===== config.mk =====
export PLATFORM = ihp-sg13g2
export DESIGN_NAME = keccak_digest_rx
export DESIGN_NICKNAME = d
export VERILOG_FILES = /design/src/rtl/keccak_pkg.sv /design/src/rtl/keccak_digest_rx.sv
export SDC_FILE = /design/constraint.sdc
export NUM_CORES = 1
export LEC_CHECK = 0
export BUFFER_PORTS_ARGS = -buffer_cell sg13g2_buf_1
export CAP_MARGIN = 20
export CORE_MARGIN = 20
export CORE_UTILIZATION = 53
export DETAILED_ROUTE_END_ITERATION = 6
export PLACE_DENSITY = 0.87
export SETUP_SLACK_MARGIN = 0.02
export SLEW_MARGIN = 40
export SYNTH_ARGS = -nofsm -noshare
export SYNTH_HDL_FRONTEND = slang
export SYNTH_SLANG_ARGS = --single-unit

===== constraint.sdc =====
create_clock -name clk -period 1.3 [get_ports clk]
set_input_delay 0.13 -clock clk [delete_from_list [all_inputs] [get_ports clk]]
set_output_delay 0.13 -clock clk [all_outputs]
set_load 0.02 [all_outputs]

===== src/rtl/keccak_pkg.sv =====
// Shared types and helpers for the Keccak digest receive path.
package keccak_pkg;
  localparam int LANE_W = 64;
  localparam int NLANES = 25;

  typedef logic [LANE_W-1:0] lane_t;
  typedef logic [4:0]        lane_idx_t;

  typedef enum logic [1:0] {
    IDLE    = 2'd0,
    COLLECT = 2'd1,
    SEND    = 2'd2
  } rx_state_t;

  function automatic lane_t bswap64(input lane_t x);
    lane_t r;
    for (int b = 0; b < 8; b++) begin
      r[8*(7-b) +: 8] = x[8*b +: 8];
    end
    return r;
  endfunction
endpackage


===== src/rtl/keccak_digest_rx.sv =====
// Collects a 25-lane permutation frame, keeps the first DIGEST_LANES lanes and re-emits them as a digest stream.
// Optional build macro KRX_BSWAP_EN byte-reverses each emitted lane (big-endian digest output).
module keccak_digest_rx
  import keccak_pkg::*;
#(
  parameter int DIGEST_LANES = 4
) (
  input  logic        clk,
  input  logic        rst,
  input  logic        pushin,
  output logic        stopin,
  input  logic        firstin,
  input  logic [63:0] din,
  output logic        pushout,
  input  logic        stopout,
  output logic        firstout,
  output logic        lastout,
  output logic [63:0] dout,
  output logic        err
);

  localparam int TX_W = (DIGEST_LANES > 1) ? $clog2(DIGEST_LANES) : 1;
  localparam logic [TX_W-1:0] TX_LAST   = TX_W'(DIGEST_LANES - 1);
  localparam lane_idx_t       KEEP_N    = lane_idx_t'(DIGEST_LANES);
  localparam lane_idx_t       LAST_LANE = lane_idx_t'(NLANES - 1);

  rx_state_t       state;
  lane_idx_t       rx_idx;
  logic [TX_W-1:0] tx_idx;
  lane_t           dbuf [DIGEST_LANES];
  lane_t           tx_lane;
  logic            accept;

  assign accept  = pushin & ~stopin;
  assign tx_lane = dbuf[tx_idx];

`ifdef KRX_BSWAP_EN
  assign dout = pushout ? bswap64(tx_lane) : '0;
`else
  assign dout = pushout ? tx_lane : '0;
`endif

  // Lane buffer: data only, no reset; a firstin lane always restarts at slot 0.
  always_ff @(posedge clk) begin
    if (accept && state != SEND) begin
      if (firstin) begin
        dbuf[0] <= din;
      end else if (state == COLLECT && rx_idx < KEEP_N) begin
        dbuf[rx_idx[TX_W-1:0]] <= din;
      end
    end
  end

  always_ff @(posedge clk or negedge rst) begin
    if (!rst) begin
      state    <= IDLE;
      rx_idx   <= '0;
      tx_idx   <= '0;
      stopin   <= 1'b0;
      pushout  <= 1'b0;
      firstout <= 1'b0;
      lastout  <= 1'b0;
      err      <= 1'b0;
    end else begin
      err <= 1'b0;
      case (state)
        IDLE: begin
          if (accept) begin
            if (firstin) begin
              rx_idx <= lane_idx_t'(1);
              state  <= COLLECT;
            end else begin
              err <= 1'b1;
            end
          end
        end
        COLLECT: begin
          if (accept) begin
            if (firstin) begin
              err    <= 1'b1;
              rx_idx <= lane_idx_t'(1);
            end else if (rx_idx == LAST_LANE) begin
              state    <= SEND;
              rx_idx   <= '0;
              tx_idx   <= '0;
              stopin   <= 1'b1;
              pushout  <= 1'b1;
              firstout <= 1'b1;
              lastout  <= (TX_LAST == '0);
            end else begin
              rx_idx <= rx_idx + lane_idx_t'(1);
            end
          end
        end
        SEND: begin
          // Host stall freezes index and markers; dout follows tx_idx so it holds too.
          if (pushout && !stopout) begin
            if (tx_idx == TX_LAST) begin
              state    <= IDLE;
              pushout  <= 1'b0;
              stopin   <= 1'b0;
              firstout <= 1'b0;
              lastout  <= 1'b0;
            end else begin
              tx_idx   <= tx_idx + TX_W'(1);
              firstout <= 1'b0;
              lastout  <= (tx_idx == TX_LAST - TX_W'(1));
            end
          end
        end
        default: state <= IDLE;
      endcase
    end
  end

endmodule


==> results of run 1 <==
registers in the layout, summed over array words and instances (netlist names):
name,count
err,1
rx_idx,5
pushout,1
dbuf,256
state,2
lastout,1
firstout,1
tx_idx,2
report_power, final:
group          internal, mW  switching (mW)  total (mW)
registers              15.7            1.25        17.0
clock network          5.01            2.48        7.50
logic                  2.79            1.26        4.05
area by class of cell:
cell class	instances	area [µm²]	share of cell area (%)
repair buffers	257	4456	14.91
inverters	4	21.77	0.07286
clock buffers	50	2050	6.861
multi-input cells	450	8317	27.83
flip-flops and latches	269	13180	44.11
tie cells	256	1858	6.217
how the worst max path moves through the flow:
stage,to,depth (start not counted),slack [ns]
2_1_floorplan,dbuf[2][10]$_DFFE_PP_,8,0.08
3_3_place_gp,dbuf[3][1]$_DFFE_PP_,6,0.04
3_5_place_dp,dbuf[3][6]$_DFFE_PP_,6,-0.04
4_1_cts,dout[51],5,-0.06
5_1_grt,dbuf[1][34]$_DFFE_PP_,7,-0.13
6_report,dbuf[1][16]$_DFFE_PP_,7,-0.06
per-stage QoR:
step | worst slack [ns] | std cells | area [µm²]
2_1_floorplan | 0.07942 | 1041 | 24780
3_3_place_gp | 0.04396 | 1217 | 25570
3_5_place_dp | -0.04268 | 1217 | 25570
4_1_cts | -0.05794 | 1275 | 28970
5_1_grt | -0.1291 | 1286 | 29890
6_report | -0.05937 | 1286 | 29890
cell families after synthesis:
logic type             after synthesis  share of synthesized area, %
AO/OA/AOI/OAI                       19                        0.7990
AND/OR/NAND/NOR                    111                         4.519
buffers and inverters               66                         6.268
flip-flops                         269                         57.48
multiplexers                       320                         30.90
other                                1                       0.03166
routing by layer:
metal | track usage, % | vias to the layer above | part of all wire, %
Metal2 | 22.67 | 3511 | 58
Metal1 | - | 3900 | -
Metal4 | 0 | 0 | 1.5
Metal5 | 0 | - | 0
Metal3 | 12.98 | 102 | 40
worst max-delay path, stage by stage, from the launching register on:
cell and delay, ns:
sg13g2_dfrbpq_1 0.18, sg13g2_or4_1 0.22, sg13g2_nor3_2 0.17, sg13g2_buf_1 0.12, sg13g2_nand3b_1 0.12, sg13g2_buf_4 0.14
sg13g2_buf_4 0.12, sg13g2_mux2_1 0.16
what timing repair did:
item,4_1_cts,5_1_grt
endpoints found under the setup margin,262,303
resized for setup,178,56
pin swaps,20,10
setup buffers,9,11
cells in the final DEF, fill, tap and decap left out, types with 9 or more instances in the layout:
| cell type | netlist | routed |
|---|---|---|
| sg13g2_buf_2 | 9 | 40 |
| sg13g2_buf_8 | 12 | 55 |
| sg13g2_mux2_1 | 256 | 256 |
| sg13g2_o21ai_1 | 9 | 9 |
| sg13g2_tiehi | 1 | 256 |
| sg13g2_and2_1 | 64 | 57 |
| sg13g2_buf_1 | 18 | 109 |
| sg13g2_mux4_1 | 64 | 64 |
| sg13g2_dfrbpq_1 | 269 | 267 |
| sg13g2_nand2_1 | 9 | 9 |
| sg13g2_buf_4 | 4 | 20 |
| sg13g2_buf_16 | 19 | 83 |
==> impl_metrics.xml, run 1 <==
<?xml version="1.0" encoding="UTF-8"?>
<metrics>
  <group name="logic_synthesis">
    <metric name="netlist_instances" unit="">786</metric>
    <metric name="top_reg_cell_synth" unit="">sg13g2_dfrbpq_1</metric>
    <metric name="seq_area_frac_synth" unit="%">57.48</metric>
    <metric name="synth.area.top_cells" unit="">sg13g2_dfrbpq_1, sg13g2_mux2_1, sg13g2_mux4_1</metric>
    <metric name="synth_common_cells" unit="">sg13g2_dfrbpq_1, sg13g2_mux2_1, sg13g2_and2_1, sg13g2_mux4_1, sg13g2_buf_16</metric>
    <metric name="synthesis.area" unit="mm²">0.02292</metric>
    <metric name="area_share_of_the_leading_cell_type_in_the_synthesized_netlist" unit="%">57.48</metric>
    <metric name="synth.most_common_cell" unit="">sg13g2_dfrbpq_1</metric>
    <metric name="synth_top_cell_by_area" unit="">sg13g2_dfrbpq_1</metric>
    <metric name="syn-mean-instance-area" unit="µm²">29.17</metric>
    <metric name="postSynthRegisterBits" unit="">269</metric>
    <metric name="number_of_warnings_printed_during_yosys_synthesis" unit="">1</metric>
    <metric name="netlist-cell-type-count" unit="">30</metric>
  </group>
  <group name="clock_network">
    <metric name="cts_num_sinks" unit="">269</metric>
    <metric name="cts-hold-fix-buffers" unit="">0</metric>
    <metric name="cts_tree" unit="">built</metric>
    <metric name="cts.root.buffer_cell" unit="">sg13g2_buf_8</metric>
    <metric name="worst_skew_late_latency" unit="ns">0.30</metric>
    <metric name="cts_buffer_depth" unit="">3</metric>
    <metric name="clk_pin_slew_worst_paths" unit="ns">0.03</metric>
    <metric name="cts_inserted_buffers" unit="">43</metric>
    <metric name="cts.htree.levels" unit="">3</metric>
  </group>
  <group name="timing">
    <metric name="grt_setup_unrepaired" unit="">true</metric>
    <metric name="final_setup_slack_of_the_worst_path" unit="ns">-0.05937</metric>
    <metric name="timing.max_slew.rel_slack" unit="%">85.28</metric>
    <metric name="setup_viol_count_final" unit="">157</metric>
    <metric name="finalWorstPathRequiredPeriod" unit="ns">1.359</metric>
    <metric name="worstMarginPinSlew" unit="ns">0.3690</metric>
    <metric name="finalHoldWorstSlack" unit="ns">0.05753</metric>
    <metric name="timing_max_transition_violations_final" unit="">0</metric>
    <metric name="drv_fanout" unit="">0</metric>
    <metric name="period_share" unit="%">104.6</metric>
    <metric name="hold_viol_final" unit="">0</metric>
    <metric name="final.setup_skew" unit="ns">0.008861</metric>
    <metric name="upper_clock_frequency_limit" unit="MHz">735.6</metric>
    <metric name="finalSetupTns" unit="ns">-3.463</metric>
  </group>
  <group name="global_route">
    <metric name="grt_start_max_net_pins" unit="">9</metric>
    <metric name="antenna_found_initial" unit="">0</metric>
    <metric name="first_pass_grt_wire_length" unit="µm">61550</metric>
    <metric name="grt_overflow" unit="">0</metric>
    <metric name="grt_util_all_layers" unit="%">8.647</metric>
    <metric name="number_of_global_route_vias_before_repair" unit="">8209</metric>
  </group>
  <group name="worst_setup_path">
    <metric name="critical_path.endpoint_type" unit="">flop</metric>
    <metric name="crit_fanout" unit="">7</metric>
    <metric name="r2r.worst_path.cells" unit="">7</metric>
    <metric name="worstSetupPathType" unit="">reg -&gt; reg</metric>
    <metric name="critPathLaunchType" unit="">flop</metric>
    <metric name="regToRegStartpoint" unit="">rx_idx[4]$_DFFE_PN0P_</metric>
    <metric name="worstPathRequired" unit="ns">1.48</metric>
    <metric name="r2r-end" unit="">dbuf[1][16]$_DFFE_PP_</metric>
    <metric name="arrival" unit="ns">1.54</metric>
    <metric name="cp-startpoint" unit="">rx_idx[4]$_DFFE_PN0P_</metric>
    <metric name="r2r_slack" unit="ns">-0.06</metric>
  </group>
  <group name="route">
    <metric name="wl_metal4" unit="µm">642</metric>
    <metric name="number_of_optimization_iterations_in_the_first_detailed_route_pass" unit="">4</metric>
    <metric name="wl_metal2" unit="µm">25020</metric>
    <metric name="vias_per_cell" unit="">5.842</metric>
    <metric name="metal3WireLength" unit="µm">17140</metric>
    <metric name="vias" unit="">7513</metric>
    <metric name="drtAntennaViolNets" unit="">0</metric>
    <metric name="postRouteWirelength" unit="µm">42800</metric>
    <metric name="routedWlPerCell" unit="µm">33.28</metric>
    <metric name="drc" unit="">0</metric>
    <metric name="drt-initial-drc-count" unit="">330</metric>
  </group>
  <group name="finish">
    <metric name="area_growth" unit="%">30.36</metric>
    <metric name="share_of_post_route_cells_with_drive_strength_above_1" unit="%">16.41</metric>
    <metric name="nets" unit="">1350</metric>
    <metric name="antenna_diode_count" unit="">0</metric>
    <metric name="fillerInstances" unit="">1593</metric>
    <metric name="final_core_util" unit="%">70.61</metric>
  </group>
  <group name="place">
    <metric name="buffer_ports.inserted" unit="">137</metric>
    <metric name="place.gp.congestion" unit="">0.5130</metric>
    <metric name="dp_hpwl" unit="µm">29740</metric>
  </group>
  <group name="outcome">
    <metric name="run_status" unit="">complete, but fails checks</metric>
    <metric name="failed_checks" unit="">negative setup slack</metric>
  </group>
  <group name="flow_run">
    <metric name="cap_viol_max_count" unit="">0</metric>
  </group>
  <group name="pwr">
    <metric name="totalPowerFinal" unit="mW">28.50</metric>
    <metric name="power.density_cell_area" unit="mW/mm²">953.8</metric>
    <metric name="p_leak" unit="nW">1095</metric>
    <metric name="vdd.ir_drop.worst" unit="µV">26650</metric>
  </group>
  <group name="floorplan">
    <metric name="std_cell_rows" unit="">54</metric>
    <metric name="taps" unit="">0</metric>
    <metric name="io_pins" unit="">138</metric>
    <metric name="die-width" unit="µm">248.0</metric>
    <metric name="core-area" unit="mm²">0.04233</metric>
    <metric name="die-area" unit="mm²">0.06149</metric>
    <metric name="initial_utilization" unit="%">54.16</metric>
    <metric name="chipHeight" unit="µm">248.0</metric>
  </group>
  <group name="worst_hold_path">
    <metric name="hold_class" unit="">in -&gt; reg</metric>
    <metric name="holdPathStages" unit="">2</metric>
    <metric name="worst_hold_startpoint" unit="">din[23]</metric>
    <metric name="endpoint_worst_hold" unit="">dbuf[3][23]$_DFFE_PP_</metric>
  </group>
</metrics>
Power figures use the tool's default switching activity.
==> run 2: changes to the inputs <==
==> constraint.sdc (replaced) <==
create_clock -name clk -period 1.1 [get_ports clk]
set_input_delay 0.11 -clock clk [delete_from_list [all_inputs] [get_ports clk]]
set_output_delay 0.11 -clock clk [all_outputs]
set_load 0.02 [all_outputs]
==> impl_metrics.xml, run 2 (synthesized netlist as in run 1, its figures left out) <==
<?xml version="1.0" encoding="UTF-8"?>
<metrics>
  <group name="route">
    <metric name="wl_metal2" unit="µm">26470</metric>
    <metric name="wl_metal4" unit="µm">802</metric>
    <metric name="routedWlPerCell" unit="µm">34.80</metric>
    <metric name="drtAntennaViolNets" unit="">0</metric>
    <metric name="drt-initial-drc-count" unit="">402</metric>
    <metric name="vias" unit="">7765</metric>
    <metric name="highest-signal-layer" unit="">Metal4</metric>
    <metric name="drc" unit="">0</metric>
    <metric name="postRouteWirelength" unit="µm">45320</metric>
    <metric name="vias_per_cell" unit="">5.964</metric>
    <metric name="number_of_optimization_iterations_in_the_first_detailed_route_pass" unit="">4</metric>
    <metric name="metal3WireLength" unit="µm">18040</metric>
  </group>
  <group name="pwr">
    <metric name="cellInternalPower" unit="mW">28.03</metric>
    <metric name="power.net_switching" unit="mW">6.076</metric>
    <metric name="power.density_cell_area" unit="mW/mm²">1097</metric>
    <metric name="power.clock.fraction" unit="%">26.0</metric>
    <metric name="power.share.sequential" unit="%">58.8</metric>
    <metric name="vdd.ir_drop.worst" unit="µV">12350</metric>
    <metric name="combinational_group_share_of_total_power" unit="%">15.2</metric>
    <metric name="totalPowerFinal" unit="mW">34.11</metric>
    <metric name="power.switching_fraction" unit="%">17.81</metric>
    <metric name="p_leak" unit="nW">1065</metric>
  </group>
  <group name="floorplan">
    <metric name="std_cell_rows" unit="">54</metric>
    <metric name="taps" unit="">0</metric>
    <metric name="io_pins" unit="">138</metric>
    <metric name="die-width" unit="µm">248.0</metric>
    <metric name="core-area" unit="mm²">0.04233</metric>
    <metric name="chipHeight" unit="µm">248.0</metric>
    <metric name="die-area" unit="mm²">0.06149</metric>
    <metric name="initial_utilization" unit="%">54.16</metric>
  </group>
  <group name="finish">
    <metric name="nets" unit="">1366</metric>
    <metric name="regMostFlops" unit="">dbuf</metric>
    <metric name="final_cell_mix" unit="">sg13g2_dfrbpq_1, sg13g2_mux2_1, sg13g2_tiehi</metric>
    <metric name="reg.largest.list" unit="">dbuf (256), rx_idx (5)</metric>
    <metric name="antenna_diode_count" unit="">0</metric>
    <metric name="number_of_flip_flops_in_the_largest_register" unit="">256</metric>
    <metric name="area_growth" unit="%">35.66</metric>
    <metric name="layout.cells.most_common" unit="">sg13g2_dfrbpq_1</metric>
    <metric name="layout.cell_area.non_filler" unit="mm²">0.03110</metric>
    <metric name="share_of_post_route_cells_with_drive_strength_above_1" unit="%">19.59</metric>
  </group>
  <group name="timing">
    <metric name="grt_setup_unrepaired" unit="">true</metric>
    <metric name="worstMarginPinSlew" unit="ns">0.2536</metric>
    <metric name="setup_viol_count_final" unit="">320</metric>
    <metric name="period_share" unit="%">122.0</metric>
    <metric name="hold_viol_final" unit="">0</metric>
    <metric name="final_setup_slack_of_the_worst_path" unit="ns">-0.2424</metric>
    <metric name="timing.max_slew.rel_slack" unit="%">89.89</metric>
    <metric name="timing_max_transition_violations_final" unit="">0</metric>
    <metric name="finalWorstPathRequiredPeriod" unit="ns">1.342</metric>
    <metric name="final.setup_skew" unit="ns">0.008460</metric>
    <metric name="drv_fanout" unit="">0</metric>
    <metric name="upper_clock_frequency_limit" unit="MHz">745.0</metric>
  </group>
  <group name="clock_network">
    <metric name="cts_tree" unit="">built</metric>
    <metric name="cts_buffer_depth" unit="">3</metric>
    <metric name="cts.htree.levels" unit="">3</metric>
    <metric name="cts.root.buffer_cell" unit="">sg13g2_buf_8</metric>
    <metric name="worst_skew_late_latency" unit="ns">0.31</metric>
    <metric name="cts_num_sinks" unit="">269</metric>
    <metric name="clk_pin_slew_worst_paths" unit="ns">0.03</metric>
    <metric name="cts_inserted_buffers" unit="">43</metric>
  </group>
  <group name="place">
    <metric name="place.gp.congestion" unit="">0.5243</metric>
    <metric name="dp_hpwl" unit="µm">30400</metric>
    <metric name="buffer_ports.inserted" unit="">137</metric>
    <metric name="postPlaceCellArea" unit="mm²">0.02593</metric>
    <metric name="pre_cts_ws" unit="ns">-0.1912</metric>
  </group>
  <group name="worst_setup_path">
    <metric name="worstSetupPathType" unit="">reg -&gt; reg</metric>
    <metric name="r2r_slack" unit="ns">-0.24</metric>
    <metric name="arrival" unit="ns">1.53</metric>
    <metric name="crit_fanout" unit="">7</metric>
    <metric name="critPathLaunchType" unit="">flop</metric>
    <metric name="critical_path.endpoint_type" unit="">flop</metric>
    <metric name="r2r.worst_path.cells" unit="">8</metric>
    <metric name="regToRegStartpoint" unit="">state[1]$_DFFE_PN0P_</metric>
    <metric name="worstPathRequired" unit="ns">1.29</metric>
    <metric name="cp-startpoint" unit="">state[1]$_DFFE_PN0P_</metric>
  </group>
  <group name="worst_hold_path">
    <metric name="holdPathStages" unit="">2</metric>
    <metric name="hold_class" unit="">in -&gt; reg</metric>
    <metric name="worst_hold_startpoint" unit="">din[56]</metric>
  </group>
  <group name="global_route">
    <metric name="grt_overflow" unit="">0</metric>
    <metric name="antenna_found_initial" unit="">0</metric>
    <metric name="number_of_global_route_vias_before_repair" unit="">8460</metric>
    <metric name="grt_start_max_net_pins" unit="">9</metric>
    <metric name="grt_util_all_layers" unit="%">9.444</metric>
    <metric name="first_pass_grt_wire_length" unit="µm">66700</metric>
  </group>
  <group name="outcome">
    <metric name="failed_checks" unit="">negative setup slack</metric>
    <metric name="run_status" unit="">complete, but fails checks</metric>
  </group>
  <group name="flow_run">
    <metric name="cap_viol_max_count" unit="">0</metric>
  </group>
</metrics>
-- run 2: what timing repair did --
item | 4_1_cts | 5_1_grt
hold buffers | 0 | 2
cloned | 0 | 0
pin swaps | 15 | 16
gates resized for setup | 207 | 89
setup buffers | 17 | 10
endpoints found under the setup margin | 321 | 331
hold endpoints to repair | 0 | 2
-- run 2: final cells by class --
class	count	area (µm²)
Multi-Input combinational cell	450	8352
Inverter	4	21.77
Fill cell	1446	11230
Tie cell	256	1858
Timing Repair Buffer	273	5632
Clock buffer	50	2050
Sequential cell	269	13190
-- run 2: worst paths after layout --
check                                        endpoint
worst max-delay path            dbuf[3][12]$_DFFE_PP_
worst min-delay path            dbuf[2][56]$_DFFE_PP_
worst max register to register  dbuf[3][12]$_DFFE_PP_
worst min register to register    lastout$_DFFE_PN0P_
max in group asynchronous       rx_idx[0]$_DFFE_PN0P_
min in group asynchronous       tx_idx[0]$_DFFE_PN0P_
-- run 2: power by group through the flow --
stage | clock (mW) | sequential (mW) | combinational (mW)
floorplan | 0 | 19.5 | 3.69
global placement | 0 | 19.9 | 4.12
detailed placement | 0 | 20.1 | 4.29
CTS | 8.89 | 20.0 | 4.91
global route | 9.27 | 20.3 | 5.54
finish | 8.88 | 20.1 | 5.17
-- run 2: worst max-delay path: stages, from the launching register on --
cell and delay, ns:
sg13g2_dfrbpq_2 0.19, sg13g2_or4_1 0.22, sg13g2_nor3_2 0.13, sg13g2_nand3_1 0.16
sg13g2_buf_2 0.14, sg13g2_buf_16 0.10, sg13g2_buf_16 0.08, sg13g2_buf_16 0.07
sg13g2_mux2_1 0.13
-- run 2: stage by stage --
stage          util [%]  setup TNS [ns]  hold slack [ns]  std cells
5_1_grt           73.48          -77.84         0.004974       1302
3_3_place_gp      61.27          -25.17           0.2830       1225
2_1_floorplan         -          -18.55           0.2070       1041
3_5_place_dp      61.27          -35.93           0.2901       1225
6_report          73.48          -58.97          0.03688       1302
4_1_cts           71.40          -43.31         0.005223       1292
-- run 2: layer usage --
layer | GRT usage, % | up-vias
Metal5 | 0 | -
Metal4 | 0.2272 | 0
Metal3 | 13.53 | 131
Metal2 | 25.36 | 3698
Metal1 | - | 3936
==> run 3: changes to the inputs <==
--- a/config.mk
+++ b/config.mk
@@ -8,10 +8,11 @@
 export BUFFER_PORTS_ARGS = -buffer_cell sg13g2_buf_1
 export CAP_MARGIN = 20
 export CORE_MARGIN = 20
-export CORE_UTILIZATION = 53
+export CORE_UTILIZATION = 35
 export DETAILED_ROUTE_END_ITERATION = 6
-export PLACE_DENSITY = 0.87
+export PLACE_DENSITY = 0.64
 export SETUP_SLACK_MARGIN = 0.02
+export SKIP_CTS_REPAIR_TIMING = 1
 export SLEW_MARGIN = 40
 export SYNTH_ARGS = -nofsm -noshare
 export SYNTH_HDL_FRONTEND = slang
==> impl_metrics.xml, run 3 (synthesized netlist as in run 1, its figures left out) <==
<?xml version="1.0" encoding="UTF-8"?>
<metrics>
  <group name="flow_run">
    <metric name="cap_viol_max_count" unit="">0</metric>
  </group>
  <group name="finish">
    <metric name="reg.largest.list" unit="">dbuf (256), rx_idx (5)</metric>
    <metric name="number_of_flip_flops_in_the_largest_register" unit="">256</metric>
    <metric name="share_of_post_route_cells_with_drive_strength_above_1" unit="%">16.89</metric>
    <metric name="regMostFlops" unit="">dbuf</metric>
    <metric name="layout.cells.most_common" unit="">sg13g2_dfrbpq_1</metric>
    <metric name="final_cell_mix" unit="">sg13g2_dfrbpq_1, sg13g2_mux2_1, sg13g2_tiehi</metric>
    <metric name="layout.cell_area.non_filler" unit="mm²">0.02996</metric>
    <metric name="final_core_util" unit="%">47.02</metric>
    <metric name="area_growth" unit="%">30.67</metric>
    <metric name="post_layout_nonfiller_instances" unit="">1297</metric>
    <metric name="antenna_diode_count" unit="">0</metric>
    <metric name="nets" unit="">1361</metric>
    <metric name="fillerInstances" unit="">3462</metric>
  </group>
  <group name="timing">
    <metric name="finalWorstPathRequiredPeriod" unit="ns">1.300</metric>
    <metric name="timing_max_transition_violations_final" unit="">0</metric>
    <metric name="setup_viol_count_final" unit="">320</metric>
    <metric name="finalHoldWorstSlack" unit="ns">0.03526</metric>
    <metric name="finalSetupTns" unit="ns">-47.21</metric>
    <metric name="final_setup_slack_of_the_worst_path" unit="ns">-0.1998</metric>
    <metric name="hold_viol_final" unit="">0</metric>
    <metric name="worstMarginPinSlew" unit="ns">0.2102</metric>
    <metric name="final.setup_skew" unit="ns">0.01037</metric>
    <metric name="timing.max_slew.rel_slack" unit="%">91.62</metric>
    <metric name="drv_fanout" unit="">0</metric>
    <metric name="upper_clock_frequency_limit" unit="MHz">769.4</metric>
    <metric name="period_share" unit="%">118.2</metric>
    <metric name="grt_setup_unrepaired" unit="">true</metric>
  </group>
  <group name="floorplan">
    <metric name="die-area" unit="mm²">0.08757</metric>
    <metric name="chipHeight" unit="µm">295.9</metric>
    <metric name="core-area" unit="mm²">0.06371</metric>
    <metric name="io_pins" unit="">138</metric>
    <metric name="std_cell_rows" unit="">66</metric>
    <metric name="taps" unit="">0</metric>
    <metric name="die-width" unit="µm">295.9</metric>
    <metric name="initial_utilization" unit="%">35.98</metric>
  </group>
  <group name="route">
    <metric name="drt-initial-drc-count" unit="">212</metric>
    <metric name="postRouteWirelength" unit="µm">39510</metric>
    <metric name="drc" unit="">0</metric>
    <metric name="drtAntennaViolNets" unit="">0</metric>
    <metric name="routedWlPerCell" unit="µm">30.46</metric>
    <metric name="number_of_optimization_iterations_in_the_first_detailed_route_pass" unit="">4</metric>
    <metric name="vias" unit="">7141</metric>
    <metric name="vias_per_cell" unit="">5.506</metric>
  </group>
  <group name="outcome">
    <metric name="run_status" unit="">complete, but fails checks</metric>
    <metric name="failed_checks" unit="">negative setup slack</metric>
  </group>
  <group name="worst_setup_path">
    <metric name="timing.critical_path.to" unit="">dout[57]</metric>
    <metric name="critical_path.endpoint_type" unit="">primary output</metric>
    <metric name="r2r_slack" unit="ns">-0.19</metric>
    <metric name="arrival" unit="ns">1.19</metric>
    <metric name="regToRegStartpoint" unit="">state[1]$_DFFE_PN0P_</metric>
    <metric name="cp-startpoint" unit="">tx_idx[0]$_DFFE_PN0P_</metric>
    <metric name="crit_fanout" unit="">8</metric>
    <metric name="r2r.worst_path.cells" unit="">7</metric>
    <metric name="worstSetupPathType" unit="">reg -&gt; out</metric>
    <metric name="r2r-end" unit="">dbuf[3][28]$_DFFE_PP_</metric>
    <metric name="critPathLaunchType" unit="">flop</metric>
    <metric name="worstPathRequired" unit="ns">0.99</metric>
  </group>
  <group name="place">
    <metric name="postPlaceCellArea" unit="mm²">0.02603</metric>
    <metric name="pre_cts_ws" unit="ns">-0.1931</metric>
    <metric name="place.gp.congestion" unit="">0.5253</metric>
    <metric name="buffer_ports.inserted" unit="">137</metric>
    <metric name="dp_hpwl" unit="µm">29910</metric>
    <metric name="post-place-cells" unit="">1233</metric>
  </group>
  <group name="clock_network">
    <metric name="cts_tree" unit="">built</metric>
    <metric name="cts_buffer_depth" unit="">3</metric>
    <metric name="clk_pin_slew_worst_paths" unit="ns">0.03</metric>
    <metric name="cts.htree.levels" unit="">3</metric>
    <metric name="cts_inserted_buffers" unit="">43</metric>
    <metric name="cts_num_sinks" unit="">269</metric>
    <metric name="worst_skew_late_latency" unit="ns">0.31</metric>
    <metric name="cts.root.buffer_cell" unit="">sg13g2_buf_8</metric>
  </group>
  <group name="global_route">
    <metric name="global_route.usage.metal2" unit="%">13.42</metric>
    <metric name="antenna_found_initial" unit="">0</metric>
    <metric name="grt_util_all_layers" unit="%">5.826</metric>
    <metric name="globalRoutemetal3Util" unit="%">10.18</metric>
    <metric name="busiest_layer" unit="">Metal2</metric>
    <metric name="first_pass_grt_wire_length" unit="µm">59870</metric>
    <metric name="grt_overflow" unit="">0</metric>
    <metric name="number_of_global_route_vias_before_repair" unit="">8247</metric>
    <metric name="grt_start_max_net_pins" unit="">9</metric>
    <metric name="groute.layer.metal4.usage" unit="%">0</metric>
  </group>
  <group name="pwr">
    <metric name="totalPowerFinal" unit="mW">33.50</metric>
    <metric name="p_leak" unit="nW">2379</metric>
    <metric name="power.density_cell_area" unit="mW/mm²">1118</metric>
    <metric name="vdd.ir_drop.worst" unit="µV">12190</metric>
  </group>
  <group name="worst_hold_path">
    <metric name="hold_class" unit="">in -&gt; reg</metric>
  </group>
</metrics>
==> run 3: cell types whose count changed in the layout (fill, tap and decap cells not counted), sizes merged <==
cell         before  now
buf             321  317
dlygate4sd3       2    1
==> run 3: per-layer routing <==
layer / vias to the layer above / wire (µm)
Metal4: 0 / 197
Metal5: - / 0
Metal2: 3184 / 20850
Metal3: 25 / 18460
Metal1: 3932 / -
==> run 3: final cells by class <==
| class | instances | area [µm²] | share of cell area (%) |
|---|---|---|---|
| timing repair buffer | 268 | 4538 | 15.15 |
| clock buffer | 50 | 2050 | 6.844 |
| multi-input combinational | 450 | 8303 | 27.72 |
| tie | 256 | 1858 | 6.202 |
| inverter | 4 | 21.77 | 0.07268 |
| sequential | 269 | 13190 | 44.02 |
==> run 3: worst min path at each step <==
| stage | start | end | slack, ns | cells after the start |
|---|---|---|---|---|
| 6_report | din[46] | dbuf[3][46]$_DFFE_PP_ | 0.04 | 2 |
| 3_5_place_dp | lastout$_DFFE_PN0P_ | lastout$_DFFE_PN0P_ | 0.29 | 2 |
| 2_1_floorplan | rst | err$_DFF_PN0_ | 0.21 | 0 |
| 5_1_grt | din[32] | dbuf[1][32]$_DFFE_PP_ | 0.003 | 2 |
| 4_1_cts | din[32] | dbuf[1][32]$_DFFE_PP_ | 0.005 | 2 |
| 3_3_place_gp | lastout$_DFFE_PN0P_ | lastout$_DFFE_PN0P_ | 0.29 | 2 |
==> run 3: power by group <==
group	internal [mW]	switching (mW)	total, mW
Combinational	3.40	1.37	4.77
Clock	5.93	2.96	8.89
Sequential	18.5	1.29	19.8
==> run 3: worst max-delay path, cell delays in order (launching register included) <==
cell and delay (ns):
sg13g2_dfrbpq_2 0.20, sg13g2_buf_8 0.11, sg13g2_buf_4 0.13, sg13g2_mux4_1 0.25, sg13g2_and2_1 0.09, sg13g2_buf_1 0.11
